### config.mk
export PLATFORM = ihp-sg13g2
export DESIGN_NAME = mem_access_stage_flat
export DESIGN_NICKNAME = d
export VERILOG_FILES = /design/src/rtl/mips_mem_pkg.sv /design/src/rtl/mem_access_stage_if.sv /design/src/rtl/mem_lane_align.sv /design/src/rtl/mem_access_stage.sv /design/src/flat_wrapper.sv
export SDC_FILE = /design/constraint.sdc
export NUM_CORES = 1
export LEC_CHECK = 0
export BUFFER_PORTS_ARGS = -buffer_cell sg13g2_buf_2
export CORE_MARGIN = 30
export CORE_UTILIZATION = 30
export CTS_BUF_LIST = sg13g2_buf_4
export DETAILED_ROUTE_END_ITERATION = 6
export PLACE_DENSITY = 0.57
export SLEW_MARGIN = 15
export SYNTH_ARGS = -nofsm -noshare
export SYNTH_HDL_FRONTEND = slang
export SYNTH_SLANG_ARGS = --single-unit
export TNS_END_PERCENT = 20
### constraint.sdc
create_clock -name clk -period 1 [get_ports clk]
set_input_delay 0.05 -clock clk [delete_from_list [all_inputs] [get_ports clk]]
set_output_delay 0.05 -clock clk [all_outputs]
set_load 0.05 [all_outputs]
### src/rtl/mips_mem_pkg.sv
// Shared definitions for the MEM stage: access-size encodings, FSM states
// and the sizing helper for the bus timeout counter.
package mips_mem_pkg;

   localparam logic [1:0] BHW_WORD = 2'b00;
   localparam logic [1:0] BHW_HALF = 2'b01;
   localparam logic [1:0] BHW_BYTE = 2'b10;

   typedef enum logic {
      IDLE = 1'b0,
      WAIT = 1'b1
   } memState_t;

   // The counter only ever needs to reach TIMEOUT_CYCLES-1
   function automatic int unsigned timeoutCntWidth(input int unsigned cycles);
      return (cycles <= 2) ? 1 : $clog2(cycles);
   endfunction

   localparam int unsigned DEFAULT_TIMEOUT_CYCLES = 255;
   localparam int unsigned DEFAULT_TIMEOUT_CNT_W  = timeoutCntWidth(DEFAULT_TIMEOUT_CYCLES);

endpackage

### src/rtl/mem_access_stage_if.sv
// Data-memory bus between the MEM stage (master) and the memory (slave):
// req/ack handshake, word address, byte enables and data in both directions.
interface mem_access_stage_if;

   logic        dmem_req;
   logic        dmem_we;
   logic [31:0] dmem_addr;
   logic [3:0]  dmem_be;
   logic [31:0] dmem_wdata;
   logic [31:0] dmem_rdata;
   logic        dmem_ack;

   modport master (
      output dmem_req, dmem_we, dmem_addr, dmem_be, dmem_wdata,
      input  dmem_rdata, dmem_ack
   );

   modport slave (
      input  dmem_req, dmem_we, dmem_addr, dmem_be, dmem_wdata,
      output dmem_rdata, dmem_ack
   );

endinterface

### src/rtl/mem_lane_align.sv
// Big-endian lane steering: alignment check, store replication and byte
// enables, plus load byte/halfword extraction with sign or zero extension.
module mem_lane_align
   import mips_mem_pkg::*;
(
   input  logic [1:0]  i_bhw,
   input  logic [1:0]  i_addrLow,
   input  logic        i_isStore,
   input  logic        i_extSign,
   input  logic [31:0] i_storeData,
   input  logic [31:0] i_rdata,
   output logic        o_misalign,
   output logic [3:0]  o_be,
   output logic [31:0] o_wdata,
   output logic [31:0] o_loadData
);

   logic [7:0]  w_byte;
   logic [15:0] w_half;

   // Loads always fetch the whole word; only stores narrow the byte enables
   always_comb begin
      o_misalign = 1'b0;
      o_be       = 4'b1111;
      o_wdata    = i_storeData;
      case (i_bhw)
         BHW_HALF: begin
            o_misalign = i_addrLow[0];
            o_wdata    = {2{i_storeData[15:0]}};
            if (i_isStore) o_be = i_addrLow[1] ? 4'b0011 : 4'b1100;
         end
         BHW_BYTE: begin
            o_wdata = {4{i_storeData[7:0]}};
            if (i_isStore) o_be = 4'b1000 >> i_addrLow;
         end
         default: o_misalign = |i_addrLow;
      endcase
   end

   always_comb begin
      case (i_addrLow)
         2'b00:   w_byte = i_rdata[31:24];
         2'b01:   w_byte = i_rdata[23:16];
         2'b10:   w_byte = i_rdata[15:8];
         default: w_byte = i_rdata[7:0];
      endcase
      w_half = i_addrLow[1] ? i_rdata[15:0] : i_rdata[31:16];
      case (i_bhw)
         BHW_HALF: o_loadData = {{16{i_extSign & w_half[15]}}, w_half};
         BHW_BYTE: o_loadData = {{24{i_extSign & w_byte[7]}}, w_byte};
         default:  o_loadData = i_rdata;
      endcase
   end

endmodule

### src/rtl/mem_access_stage.sv
// MEM pipeline stage: launches data-memory accesses, stalls upstream while
// waiting for ack (with a timeout abort), and registers the MEM/WB boundary.
module mem_access_stage
   import mips_mem_pkg::*;
#(
   parameter int unsigned TIMEOUT_CYCLES = DEFAULT_TIMEOUT_CYCLES
) (
   input  logic                clk,
   input  logic                rst,
   input  logic                mem_read,
   input  logic                mem_write,
   input  logic [1:0]          bhw,
   input  logic                ext_sign,
   input  logic [31:0]         alu_result,
   input  logic [31:0]         store_data,
   input  logic                reg_write,
   input  logic [4:0]          write_reg_addr,
   input  logic [1:0]          mem_to_reg,
   input  logic [31:0]         next_instr,
   mem_access_stage_if.master  dmem,
   output logic                stall,
   output logic                misalign_exc,
   output logic                bus_err,
   output logic                wb_reg_write,
   output logic [4:0]          wb_write_reg_addr,
   output logic [1:0]          wb_mem_to_reg,
   output logic [31:0]         wb_load_data,
   output logic [31:0]         wb_alu_result,
   output logic [31:0]         wb_next_instr
);

   localparam int unsigned      CNT_W    = timeoutCntWidth(TIMEOUT_CYCLES);
   localparam logic [CNT_W-1:0] CNT_LAST = CNT_W'(TIMEOUT_CYCLES - 1);

   memState_t        r_state, w_nextState;
   logic [CNT_W-1:0] r_count;
   logic             w_memOp, w_isStore, w_misalign, w_expired;
   logic             w_req, w_stall, w_complete, w_timeout;
   logic [3:0]       w_be;
   logic [31:0]      w_wdata, w_loadData;

   logic             r_misalign, r_busErr, r_wbRegWrite;
   logic [4:0]       r_wbWriteRegAddr;
   logic [1:0]       r_wbMemToReg;
   logic [31:0]      r_wbLoadData, r_wbAluResult, r_wbNextInstr;

   assign w_memOp   = mem_read | mem_write;
   assign w_isStore = mem_write & ~mem_read;
   assign w_expired = (r_count == CNT_LAST);

   mem_lane_align u_laneAlign (
      .i_bhw       (bhw),
      .i_addrLow   (alu_result[1:0]),
      .i_isStore   (w_isStore),
      .i_extSign   (ext_sign),
      .i_storeData (store_data),
      .i_rdata     (dmem.dmem_rdata),
      .o_misalign  (w_misalign),
      .o_be        (w_be),
      .o_wdata     (w_wdata),
      .o_loadData  (w_loadData)
   );

   // Ack in the launch cycle is ignored because IDLE never looks at it
   always_comb begin
      w_nextState = r_state;
      w_req       = 1'b0;
      w_stall     = 1'b0;
      w_complete  = 1'b0;
      w_timeout   = 1'b0;
      case (r_state)
         IDLE: begin
            if (w_memOp && !w_misalign) begin
               w_req       = 1'b1;
               w_stall     = 1'b1;
               w_nextState = WAIT;
            end
         end
         WAIT: begin
            w_req = !w_expired;
            if (dmem.dmem_ack) begin
               w_complete  = 1'b1;
               w_nextState = IDLE;
            end else if (w_expired) begin
               w_timeout   = 1'b1;
               w_nextState = IDLE;
            end else begin
               w_stall = 1'b1;
            end
         end
         default: w_nextState = IDLE;
      endcase
   end

   assign dmem.dmem_req   = w_req;
   assign dmem.dmem_we    = w_req & w_isStore;
   assign dmem.dmem_addr  = {alu_result[31:2], 2'b00};
   assign dmem.dmem_be    = w_be;
   assign dmem.dmem_wdata = w_wdata;
   assign stall           = w_stall;

   // Writeback is enabled only for a plain ALU op or a completed access
   always_ff @(posedge clk) begin
      if (rst) begin
         r_state          <= IDLE;
         r_count          <= '0;
         r_misalign       <= 1'b0;
         r_busErr         <= 1'b0;
         r_wbRegWrite     <= 1'b0;
         r_wbWriteRegAddr <= '0;
         r_wbMemToReg     <= '0;
         r_wbLoadData     <= '0;
         r_wbAluResult    <= '0;
         r_wbNextInstr    <= '0;
      end else begin
         r_state          <= w_nextState;
         r_count          <= (w_nextState == IDLE) ? '0 :
                             (r_state == WAIT)     ? r_count + 1'b1 : r_count;
         r_misalign       <= (r_state == IDLE) && w_memOp && w_misalign;
         r_busErr         <= w_timeout;
         r_wbRegWrite     <= reg_write && (w_complete || (r_state == IDLE && !w_memOp));
         r_wbWriteRegAddr <= write_reg_addr;
         r_wbMemToReg     <= mem_to_reg;
         r_wbLoadData     <= (w_complete && !w_isStore) ? w_loadData : '0;
         r_wbAluResult    <= alu_result;
         r_wbNextInstr    <= next_instr;
      end
   end

   assign misalign_exc      = r_misalign;
   assign bus_err           = r_busErr;
   assign wb_reg_write      = r_wbRegWrite;
   assign wb_write_reg_addr = r_wbWriteRegAddr;
   assign wb_mem_to_reg     = r_wbMemToReg;
   assign wb_load_data      = r_wbLoadData;
   assign wb_alu_result     = r_wbAluResult;
   assign wb_next_instr     = r_wbNextInstr;

endmodule

### src/flat_wrapper.sv
// flat-port wrapper written by rule: the top's interface ports become plain ports
module mem_access_stage_flat import mips_mem_pkg::*;
#(
   parameter int unsigned TIMEOUT_CYCLES = DEFAULT_TIMEOUT_CYCLES
)
  (clk, rst, mem_read, mem_write, bhw, ext_sign, alu_result, store_data, reg_write, write_reg_addr, mem_to_reg, next_instr, stall, misalign_exc, bus_err, wb_reg_write, wb_write_reg_addr, wb_mem_to_reg, wb_load_data, wb_alu_result, wb_next_instr, dmem_dmem_req, dmem_dmem_we, dmem_dmem_addr, dmem_dmem_be, dmem_dmem_wdata, dmem_dmem_rdata, dmem_dmem_ack);
  mem_access_stage_if dmem_i ();
  input  logic clk;
  input  logic rst;
  input  logic mem_read;
  input  logic mem_write;
  input  logic [1:0] bhw;
  input  logic ext_sign;
  input  logic [31:0] alu_result;
  input  logic [31:0] store_data;
  input  logic reg_write;
  input  logic [4:0] write_reg_addr;
  input  logic [1:0] mem_to_reg;
  input  logic [31:0] next_instr;
  output logic stall;
  output logic misalign_exc;
  output logic bus_err;
  output logic wb_reg_write;
  output logic [4:0] wb_write_reg_addr;
  output logic [1:0] wb_mem_to_reg;
  output logic [31:0] wb_load_data;
  output logic [31:0] wb_alu_result;
  output logic [31:0] wb_next_instr;
  output wire logic [$bits(dmem_i.dmem_req)-1:0] dmem_dmem_req;
  output wire logic [$bits(dmem_i.dmem_we)-1:0] dmem_dmem_we;
  output wire logic [$bits(dmem_i.dmem_addr)-1:0] dmem_dmem_addr;
  output wire logic [$bits(dmem_i.dmem_be)-1:0] dmem_dmem_be;
  output wire logic [$bits(dmem_i.dmem_wdata)-1:0] dmem_dmem_wdata;
  input wire logic [$bits(dmem_i.dmem_rdata)-1:0] dmem_dmem_rdata;
  input wire logic [$bits(dmem_i.dmem_ack)-1:0] dmem_dmem_ack;
  assign dmem_dmem_req = dmem_i.dmem_req;
  assign dmem_dmem_we = dmem_i.dmem_we;
  assign dmem_dmem_addr = dmem_i.dmem_addr;
  assign dmem_dmem_be = dmem_i.dmem_be;
  assign dmem_dmem_wdata = dmem_i.dmem_wdata;
  assign dmem_i.dmem_rdata = dmem_dmem_rdata;
  assign dmem_i.dmem_ack = dmem_dmem_ack;
  mem_access_stage #(.TIMEOUT_CYCLES(TIMEOUT_CYCLES)) u_core (.clk(clk), .rst(rst), .mem_read(mem_read), .mem_write(mem_write), .bhw(bhw), .ext_sign(ext_sign), .alu_result(alu_result), .store_data(store_data), .reg_write(reg_write), .write_reg_addr(write_reg_addr), .mem_to_reg(mem_to_reg), .next_instr(next_instr), .dmem(dmem_i), .stall(stall), .misalign_exc(misalign_exc), .bus_err(bus_err), .wb_reg_write(wb_reg_write), .wb_write_reg_addr(wb_write_reg_addr), .wb_mem_to_reg(wb_mem_to_reg), .wb_load_data(wb_load_data), .wb_alu_result(wb_alu_result), .wb_next_instr(wb_next_instr));
endmodule
==> Yosys cells after proc, flatten, opt, wreduce, memory -nomap -nowiden <==
Index checks and enable logic that the tools add are counted.
{ "totals": {"ff_bits": 115, "inputBits": 144} }
{ "op_classes": {"addsub": 1, "n_eq_ne": 5, "n_shift": 1, "muxes": 17, "bitwise": 9, "n_reduce_logical": 16} }
{ "op_table": {"columns": ["operator", "count"], "rows": [
  ["$pmux W32 S2", 2],
  ["$pmux W8 S3", 1],
  ["$mux W16", 1],
  ["$mux W4", 3],
  ["$add A8 B1 Y8 const B", 1],
  ["$eq A8 B8 Y1 const B", 1],
  ["$pmux W4 S2", 1],
  ["$logic_and A1 B1 Y1", 6],
  ["$mux W1", 6],
  ["$pmux W1 S2", 3],
  ["$reduce_or A2 Y1", 3],
  ["$and A1 B1 Y1", 4],
  ["$eq A2 B1 Y1 const B", 2],
  ["$eq A2 B2 Y1 const B", 2],
  ["$logic_not A1 Y1", 4],
  ["$not A1 Y1", 4],
  ["$shr A4 B2 Y4 const A", 1],
  ["$reduce_or A3 Y1", 1],
  ["$logic_not A2 Y1", 1],
  ["$logic_or A1 B1 Y1", 1],
  ["$or A1 B1 Y1", 1]
]} }

==> Longest topological paths before layout <==
Gate-level depths: netlist of run 1.
{ "depth": {"word_depth": 8, "ltp_mapped": 7, "mapped_depth_nobuf": 4} }

==> Cells and area by module <==
Synthesis of run 1 repeated with hierarchy kept, for this count alone.
{ "hier_totals": {"cells_unflattened": 520, "area_unflattened_um2": 9521.3} }
{ "by_module_without_submodules": {"columns": ["mod", "n_inst", "cells_per_inst", "area_per_inst_um2"], "rows": [
  ["mem_access_stage", 1, 313, 7377.3],
  ["mem_lane_align", 1, 207, 2144.0]
]} }

==> Least setup slack after synthesis of run 1 <==
No wires, ideal clock.
{ "synth_timing": {"kind": "input port to output port", "from": "in bhw[1]", "to": "out dmem_dmem_be[2]", "t_arrival_ns": 0.935, "t_required_ns": 0.950, "setup_slack_ns": 0.015, "path_stages": 6, "n_path_buf": 2, "path_cell_list": "buf_8 > nor2b_1 > buf_4 > nor2_2 > nor2_1 > o21ai_1"} }
{ "synth_between": {"elab_chain_len": 2, "elab_cells_between_ends": 3, "cone_classes": "eq/ne (2); mux (1)"} }
{ "synth_lines": {"columns": ["item", "line", "rtl"], "rows": [
  ["from (decl)", "flat_wrapper.sv:12", "input logic [1:0] bhw;"],
  ["$eq A2 B2 Y1 or $eq A2 B1 Y1 (tied branches)", "mem_lane_align.sv:26", "case (i_bhw)"],
  ["$pmux W4 S2 (*)", "mem_lane_align.sv:26", null],
  ["to (decl)", "flat_wrapper.sv:32", "output wire logic [$bits(dmem_i.dmem_be)-1:0] dmem_dmem_be;"]
]} }
Mark *: on every way between the ends. The rest lies on a longest branch, timed or not.

==> Worst setup path after layout of run 1 <==
{ "layout_timing": {"from": "reg u_core.r_state", "to": "out stall"} }
{ "layout_between": {"elab_chain_len": 2} }
{ "layout_lines": {"columns": ["item", "line", "rtl"], "rows": [
  ["from (decl)", "mem_access_stage.sv:35", "memState_t r_state, w_nextState;"],
  ["from (signal assigned)", "mem_access_stage.sv:116", "r_state <= w_nextState;"],
  ["$not A1 Y1", "mem_access_stage.sv:71", "case (r_state)"],
  ["$pmux W1 S2 (*)", "mem_access_stage.sv:71", null],
  ["to (decl)", "flat_wrapper.sv:20", "output logic stall;"]
]} }
Marked as above.

==> results of run 1 <==
## routing by layer
metal / vias to the layer above / routed length (um) / GRT usage
Metal2: 2342 / 16600 / 0.177
Metal4: 4 / 466 / 0.000158
Metal5: - / 15 / 0
Metal1: 2751 / - / -
Metal3: 76 / 16200 / 0.135
## stage by stage
step / total power [W] / setup WS [ns] / setup TNS, ns / hold slack [ns]
floorplan: 0.00753 / 0.0155 / 0 / 0.136
global placement: 0.00817 / 0.0258 / 0 / 0.204
detailed placement: 0.00817 / 0.00656 / 0 / 0.204
CTS: 0.0116 / -0.172 / -0.505 / 0.000399
global route: 0.0120 / -0.270 / -0.792 / 0.00530
finish: 0.0116 / -0.163 / -0.458 / 0.00765
## path summary, 6_finish.rpt
path              cells past startpoint  slack, ns                endpoint              start
setup / recovery                      5      -0.16                   stall     u_core.r_state
hold / removal                        4      0.008  u_core.wb_load_data[5]      alu_result[0]
setup reg to reg                      6       0.08       u_core.r_count[7]  u_core.r_count[0]
hold reg to reg                       2       0.32       u_core.r_count[7]  u_core.r_count[7]
## area by class of cell
type / count / area share
tie: 117 / 0.0540
clock buffer: 49 / 0.0453
inverter: 14 / 0.00497
multi-input combinational: 281 / 0.183
clock inverter: 13 / 0.00450
timing repair buffer: 500 / 0.349
sequential: 115 / 0.359
## kinds of logic (layout without fill, tap and decap cells)
| family | after synthesis | count (layout) | synth area share |
|---|---|---|---|
| compound gates | 70 | 70 | 0.0726 |
| other cells | 2 | 117 | 0.00158 |
| simple gates | 177 | 177 | 0.172 |
| xor+xnor | 9 | 9 | 0.0142 |
| flops | 115 | 115 | 0.612 |
| mux | 25 | 25 | 0.0514 |
| buf+inv | 85 | 576 | 0.0768 |
## worst register-to-register path: cells and delay by family, from the launching register on
family | cells | stage delay, ns
flip-flops | 1 | 0.19
buffers and inverters | 2 | 0.24
XOR/XNOR | 1 | 0.11
AO/OA/AOI/OAI | 1 | 0.04
AND/OR/NAND/NOR | 2 | 0.23
## power groups by stage
stage	logic, W	registers, W	clock network [W]
floorplan	0.000776	0.00676	0
global placement	0.00169	0.00648	0
detailed placement	0.00169	0.00648	0
CTS	0.00199	0.00642	0.00320
global route	0.00212	0.00642	0.00345
finish	0.00201	0.00642	0.00313
## cell usage in the layout (no fill, tap or decap), drive strengths merged
master         n
nand4          8
dlygate4sd3  113
mux4           1
a221oi         1
nand2b        11
nor3          12
xor2           3
and2           2
nand2         25
nor2          12
tiehi        115
a21oi         38
buf          436
xnor2          6
or2            8
or3            1
and3           1
dfrbpq       115
inv           27
a22oi         16
nor2b         73
o21ai         15
nand3         23
or4            1
mux2          24
tielo          2
## timing repair
| action | 4_1_cts | 5_1_grt |
|---|---|---|
| gates resized for setup | 16 | 9 |
| setup buffers | 6 | 1 |
| endpoints found under the setup margin | 3 | 37 |
| hold buffers | 110 | 3 |
| hold endpoints to repair | 104 | 2 |
| pin swaps | 2 | 3 |
==> summary.txt, run 1 <==
Worst setup path
  • Required @ worst endpoint: 0.95 ns
  • Critical Path End Type: output pin
  • CP max stage delay: 0.19 ns
  • CP Launch Type: register
  • Crit path max fanout: 7
  • Slowest-stage cell, CP: dfrbpq_1
  • Most frequent CP cell: buf_4
  • CP delay by family, top: buffers and inverters
  • Crit path buffers/inverters: 3
  • Worst Path Arrival: 1.11 ns
  • Critical-path cell list: buf_4 -> buf_8 -> nand2_2 -> o21ai_1 -> buf_4
  • Setup CP Type: register to output pin

Timing
  • Peak Freq: 860 MHz
  • Tmin final: 1.16 ns
  • Max Slew Vio Count: 0
  • Slew at the pin closest to its max-slew limit: 0.233 ns
  • Final WS setup: -0.163 ns
  • Unrepaired setup endpoints after global routing: true
  • Worst relative slew slack: 0.907
  • Fin. Hold Viols: 0
  • Pins over their fanout limit: 1
  • Clock skew: 0.0103 ns
  • # setup viols final: 3
  • Final period utilization: 1.16

Placed design
  • Placed inst area: 0.0129 mm^2
  • Placed Cells: 907
  • Final HPWL DP: 26000 um
  • PortBufs: 318
  • GPL Wtd Cong: 0.628

Final layout
  • Syn-to-layout area delta: 70.6%
  • Final cell count without fillers: 1089
  • NumNets Final: 1222
  • Diodes inserted: 0
  • Utilization after layout: 0.517
  • Storage cell area: 0.00564 mm^2
  • Share of cells above drive strength 1: 0.378
  • Layout fillers: 1704
  • Multi-input logic area: 0.00288 mm^2
  • Final Instance Area: 0.0157 mm^2

Power and ir drop
  • Reg power frac: 0.555
  • Sw frac: 0.217
  • Leakage: 1040 nW
  • Pwr dens: 736 mW/mm^2
  • Clock network power share: 0.271
  • Gate power share: 0.174
  • Sw power: 0.00251 W
  • VDD IR max: 7.77 mV
  • Power Internal: 0.00905 W

Die
  • Tapcells: 0
  • Initial Utilization: 0.303
  • Die area: 0.0553 mm^2
  • Num rows: 46
  • IO Pins: 321
  • Die Height: 235 um
  • Core area: 0.0304 mm^2
  • Die width: 235 um

Synth
  • Commonest cells in the netlist: dfrbpq_1, nor2b_1, buf_1
  • Area share of the largest cell type after synthesis: 0.612
  • Cells after synthesis: 483
  • Register area share after synthesis: 0.612
  • Count leader, synth: dfrbpq_1
  • Avg Inst Size Synth: 19.1 um^2
  • Yosys cell types: 32
  • Mapped cell area: 0.00921 mm^2
  • #FFs+latches synth: 115
  • Ys Warns: 1
  • Top post-synthesis cells by area: dfrbpq_1, nor2b_1, mux2_1
  • Synth area leader: dfrbpq_1
  • Prevailing post-synth register cell: dfrbpq_1

Global routing
  • Gr usage total: 0.0770
  • GRT overflow: 0
  • Global-route wire length before repair: 45500 um
  • Initial antenna violation count: 0
  • Largest net degree at the start of global routing: 17
  • Vias in the first global route: 5560

Outcome
  • Failing checks: fanout limit, setup timing
  • Status: finished, violations left

CTS
  • Clock Pin Slew Worst Setup and Hold Paths: 0.04 ns
  • CTS tree: built
  • Total clock buffers created by CTS: 49
  • Skew-Pair Late Insertion Delay: 0.38 ns
  • CTS Root Cell: buf_4
  • CTS Sinks: 115
  • CTS Buffer Depth: 3
  • CTS H-tree lvls: 5

Route
  • Vias per std cell: 4.75
  • Routed wire length: 33200 um
  • DR vias: 5173
  • Drt drc: 0
  • Routed Antenna Nets: 0
  • DRT Pass-1 Iters: 6
  • 1st-iter DRT viols: 246
  • DR WL/cell: 30.5 um

Job
  • Max Cap Viol: 0

Min path
  • HP Class: input pin to register
Power figures use the tool's default switching activity.
==> run 2: changes to the inputs <==
MAX_ROUTING_LAYER = Metal4   (was not set)
TNS_END_PERCENT = not set   (was 20)
==> run 2 against run 1 <==
  * The run still ends with fanout limit, setup timing unresolved
  * Combinational power is essentially flat
  * Routed wire length shrank 0.21%
  * Worst setup slack lost 0.0032 ns
  * Worst hold slack improved by 0.0091 ns
  * Cell area fell by 0.20%
  * Critical path depth is the same
  * Clock power barely moved
  * Total power barely moved
  * Sequential power is essentially flat
  * Final cell count down 0.18%
  * Global-route usage grew 3.0 points
==> summary.txt, run 2 (same netlist as run 1, synthesis figures left out) <==
Worst setup path
  • Critical Path Start: u_core.r_state
  • Worst r2r src: u_core.r_count[0]
  • Required @ worst endpoint: 0.95 ns
  • Setup CP Type: register to output pin
  • Critical Path End Type: output pin
  • Worst Path Arrival: 1.12 ns
  • Crit path max fanout: 7
  • CP Launch Type: register

Timing
  • Unrepaired setup endpoints after global routing: true
  • Final WS setup: -0.167 ns
  • Tmin final: 1.17 ns
  • Clock skew: 0.0120 ns
  • Fin. Hold Viols: 0
  • Peak Freq: 857 MHz
  • Final period utilization: 1.17
  • Slew at the pin closest to its max-slew limit: 0.237 ns
  • Pins over their fanout limit: 1
  • Worst relative slew slack: 0.906
  • # setup viols final: 3
  • Max Slew Vio Count: 0

Route
  • Drt drc: 0
  • Routed wire length: 33200 um
  • DRT Pass-1 Iters: 5
  • DR WL/cell: 30.5 um
  • 1st-iter DRT viols: 239
  • DR vias: 5157
  • Vias per std cell: 4.74
  • Routed Antenna Nets: 0

Outcome
  • Status: finished, violations left
  • Failing checks: fanout limit, setup timing

Die
  • Die width: 235 um
  • IO Pins: 321
  • Num rows: 46
  • Tapcells: 0
  • Initial Utilization: 0.303
  • Core area: 0.0304 mm^2
  • Die area: 0.0553 mm^2
  • Die Height: 235 um

CTS
  • CTS Sinks: 115
  • CTS Root Cell: buf_4
  • CTS H-tree lvls: 5
  • Skew-Pair Late Insertion Delay: 0.39 ns
  • Clock Pin Slew Worst Setup and Hold Paths: 0.04 ns
  • CTS Buffer Depth: 3
  • Total clock buffers created by CTS: 49
  • CTS tree: built

Global routing
  • Global-route wire length before repair: 45600 um
  • GRT overflow: 0
  • Initial antenna violation count: 0
  • Gr usage total: 0.107
  • Largest net degree at the start of global routing: 17
  • Vias in the first global route: 5629

Final layout
  • Most frequent cells in the layout: buf_2, tiehi, dlygate4sd3_1, dfrbpq_1, nor2b_1
  • Syn-to-layout area delta: 70.2%
  • NumNets Final: 1220
  • Utilization after layout: 0.516
  • Commonest non-fill, non-tap cell in the layout: buf_2
  • Diodes inserted: 0
  • Share of cells above drive strength 1: 0.379

Power and ir drop
  • PnR Total Power: 0.0116 W
  • Leakage: 1040 nW
  • VDD IR max: 7.80 mV
  • Pwr dens: 738 mW/mm^2

Placed design
  • Final HPWL DP: 26000 um
  • PortBufs: 318
  • GPL Wtd Cong: 0.792

Job
  • Max Cap Viol: 0

Min path
  • Min-Delay Startpoint: alu_result[0]
  • HP Class: input pin to register
==> run 2: timing repair <==
| action | CTS | global route |
|---|---|---|
| hold buffers | 110 | 1 |
| resized for setup | 16 | 10 |
| endpoints found under the setup margin | 3 | 38 |
| pin swaps | 2 | 4 |
| endpoints found under the hold margin | 104 | 2 |
| setup buffers | 6 | 2 |
==> run 2: area by class of cell <==
type,count,area [um^2]
clock inverter,13,70.8
sequential,115,5640
tie,117,849
fill,1707,14700
inverter,14,78.0
timing repair buffer,498,5440
clock buffer,49,711
multi-input combinational,281,2880
==> run 2: final timing paths <==
kind | end | slack (ns) | depth (start not counted)
max | stall | -0.17 | 5
min reg2reg | u_core.r_count[7] | 0.32 | 2
min | u_core.wb_load_data[3] | 0.02 | 4
max reg2reg | u_core.r_count[7] | 0.07 | 6
==> run 2: stage by stage <==
step | hold WS [ns] | setup TNS, ns | area (um^2) | cells | setup slack [ns]
after floorplan | 0.136 | 0 | 10000 | 598 | 0.0155
after global placement | 0.204 | 0 | 12900 | 907 | 0.0258
after detailed placement | 0.204 | 0 | 12900 | 907 | 0.00656
after CTS | 0.000399 | -0.505 | 15600 | 1085 | -0.172
after global routing | 0.00124 | -0.798 | 15700 | 1087 | -0.273
final | 0.0167 | -0.460 | 15700 | 1087 | -0.167
==> run 2: worst max-delay path: stages (launching register included) <==
cell and delay, ns:
dfrbpq_1 0.19, buf_4 0.11, buf_8 0.08, nand2_2 0.08, o21ai_1 0.11, buf_4 0.16
==> run 2: power breakdown <==
group / internal (W) / total (W) / switching, W
Sequential: 0.00639 / 0.00642 / 0.0000287
Combinational: 0.000835 / 0.00201 / 0.00117
Clock: 0.00182 / 0.00314 / 0.00132
Total: 0.00905 / 0.0116 / 0.00252
==> run 2: per-layer routing <==
metal | wire, um | global-route usage | vias to the layer above
Metal4 | 401 | 0 | 0
Metal2 | 16600 | 0.177 | 2347
Metal3 | 16200 | 0.135 | 63
Metal5 | 0 | - | -
Metal1 | - | - | 2747
==> run 3: changes to the inputs <==
==> constraint.sdc (replaced) <==
create_clock -name clk -period 1 [get_ports clk]
set_input_delay 0.05 -clock clk [delete_from_list [all_inputs] [get_ports clk]]
set_output_delay 0.05 -clock clk [all_outputs]
set_load 0.005 [all_outputs]
==> run 3 against run 2 <==
  * Clock skew shrank 0.0032 ns
  * Sequential power is essentially flat
  * Sequential cell count is the same
  * The flow still finishes with violations (fanout limit, setup timing)
  * Final cell count is essentially flat
  * Global-route usage is essentially flat
  * Largest power group unchanged
  * Critical path type unchanged
  * Worst setup slack gained 0.033 ns
  * Cell area shrank 0.29%
  * Worst hold slack gained 0.022 ns
  * Die area is the same
==> summary.txt, run 3 (same netlist as run 1, synthesis figures left out) <==
Outcome
  • Status: finished, violations left
  • Failing checks: fanout limit, setup timing

Final layout
  • Most frequent cells in the layout: buf_2, tiehi, dlygate4sd3_1, dfrbpq_1, nor2b_1
  • Syn-to-layout area delta: 69.7%
  • Final cell count without fillers: 1088
  • Commonest non-fill, non-tap cell in the layout: buf_2
  • Share of cells above drive strength 1: 0.379
  • Layout fillers: 1717
  • NumNets Final: 1221
  • Diodes inserted: 0

Global routing
  • Largest net degree at the start of global routing: 17
  • Gr usage total: 0.107
  • GR Metal4 Demand/Resource: 0
  • Metal2 Usage GRT: 0.180
  • Initial antenna violation count: 0
  • GRT overflow: 0
  • GRT Max-Usage Layer: Metal2
  • Vias in the first global route: 5574
  • Metal3 usage: 0.133
  • Global-route wire length before repair: 46100 um

Timing
  • Unrepaired setup endpoints after global routing: true
  • # setup viols final: 3
  • Pins over their fanout limit: 1
  • Final WS setup: -0.134 ns
  • Peak Freq: 882 MHz
  • Tmin final: 1.13 ns
  • Max Slew Vio Count: 0
  • Fin. Hold Viols: 0
  • Worst relative slew slack: 0.911
  • Clock skew: 0.00879 ns
  • Final period utilization: 1.13
  • Slew at the pin closest to its max-slew limit: 0.224 ns

CTS
  • CTS tree: built
  • CTS Root Cell: buf_4
  • CTS Buffer Depth: 3
  • Skew-Pair Late Insertion Delay: 0.39 ns
  • CTS H-tree lvls: 5
  • CTS Sinks: 115
  • Total clock buffers created by CTS: 49
  • Clock Pin Slew Worst Setup and Hold Paths: 0.04 ns

Route
  • Wire length on Metal3: 15900 um
  • Metal4 WL: 496 um
  • Drt drc: 0
  • Routed Antenna Nets: 0
  • Vias per std cell: 4.80
  • DRT Pass-1 Iters: 4
  • DR vias: 5218
  • DR WL/cell: 30.5 um
  • Wire length on Metal2: 16800 um
  • Routed wire length: 33200 um
  • 1st-iter DRT viols: 230

Worst setup path
  • Worst reg2reg path depth: 5
  • Critical Path End Type: output pin
  • Required @ worst endpoint: 0.95 ns
  • Worst Path Arrival: 1.08 ns
  • Crit path max fanout: 3
  • CP Launch Type: register
  • Slowest-stage cell, CP: or4_1
  • Instance count on the critical path: 5
  • Critical-path cell list: nand2b_1 -> or4_1 -> nand2_2 -> a21oi_2 -> buf_2
  • CP max stage delay: 0.23 ns
  • Crit path buffers/inverters: 1
  • CP delay by family, top: simple AND/OR/NAND/NOR gates
  • Setup CP Type: register to output pin
  • FF-to-FF setup slack: 0.07 ns

Die
  • Tapcells: 0
  • Core area: 0.0304 mm^2
  • Die Height: 235 um
  • Die area: 0.0553 mm^2
  • Initial Utilization: 0.303
  • Die width: 235 um
  • IO Pins: 321
  • Num rows: 46

Power and ir drop
  • Sw power: 0.00195 W
  • Gate power share: 0.129
  • PnR Total Power: 0.0110 W
  • Pwr dens: 703 mW/mm^2
  • Sw frac: 0.178
  • Clock network power share: 0.287
  • Reg power frac: 0.585
  • Leakage: 1050 nW
  • VDD IR max: 7.43 mV
  • Power Internal: 0.00903 W

Placed design
  • PortBufs: 318
  • Placed Cells: 908
  • GPL Wtd Cong: 0.801
  • Final HPWL DP: 26000 um

Min path
  • HP Class: input pin to register
  • Hold Path Depth: 4

Job
  • Max Cap Viol: 0
## run 3: changes by cell type in the layout (fill, tap and decap cells not counted), sizes merged
cell / change
dlygate4sd3: +1
## run 3: worst paths after layout
| path | startpoint | to |
|---|---|---|
| hold / removal | alu_result[1] | u_core.wb_load_data[7] |
| hold reg to reg | u_core.r_count[7] | u_core.r_count[7] |
| setup / recovery | u_core.r_count[0] | dmem_dmem_we |
| setup reg to reg | u_core.r_state | u_core.wb_load_data[2] |
## run 3: layer usage
metal   up-vias  share of wire
Metal2     2412           0.51
Metal3       59           0.48
Metal1     2747              -
Metal4        0          0.015
Metal5        -              0
## run 3: power groups by stage
stage               clock [W]  sequential (W)  combinational [W]
global route          0.00348         0.00643            0.00153
detailed placement          0         0.00648            0.00110
CTS                   0.00320         0.00642            0.00140
finish                0.00315         0.00642            0.00141
floorplan                   0         0.00649           0.000465
global placement            0         0.00648            0.00110
## run 3: per-stage QoR
stage                     setup TNS [ns]   util  instance area, um^2  setup WS (ns)  hold WS, ns
final                             -0.380  0.515                15600         -0.134       0.0387
after global routing              -0.670  0.515                15600         -0.229       0.0144
after CTS                         -0.399  0.513                15600         -0.142       0.0198
after detailed placement          -0.128  0.424                12900        -0.0281        0.204
after global placement            -0.257  0.424                12900        -0.0260        0.204
after floorplan                        0      -                10000         0.0957        0.136
## run 3: timing repair
| action | 4_1_cts | 5_1_grt |
|---|---|---|
| hold buffers | 112 | 0 |
| pin swaps | 4 | 2 |
| endpoints found under the hold margin | 105 | 0 |
| setup buffers | 5 | 1 |
| endpoints found under the setup margin | 3 | 42 |
| gates resized for setup | 15 | 11 |
## run 3: cell type report
| type | count | area [um^2] | share of cell area |
|---|---|---|---|
| flip-flops and latches | 115 | 5650 | 0.361 |
| repair buffers | 499 | 5400 | 0.345 |
| multi-input cells | 281 | 2880 | 0.184 |
| tie cells | 117 | 849 | 0.0543 |
| clock buffers | 49 | 711 | 0.0455 |
| inverters | 14 | 78.0 | 0.00499 |
| clock inverters | 13 | 70.8 | 0.00453 |
## run 3: tightest hold or removal path: stages
cell      delay [ns]
buf_2           0.07
mux4_1          0.16
nand2b_1        0.05
a21oi_1         0.06
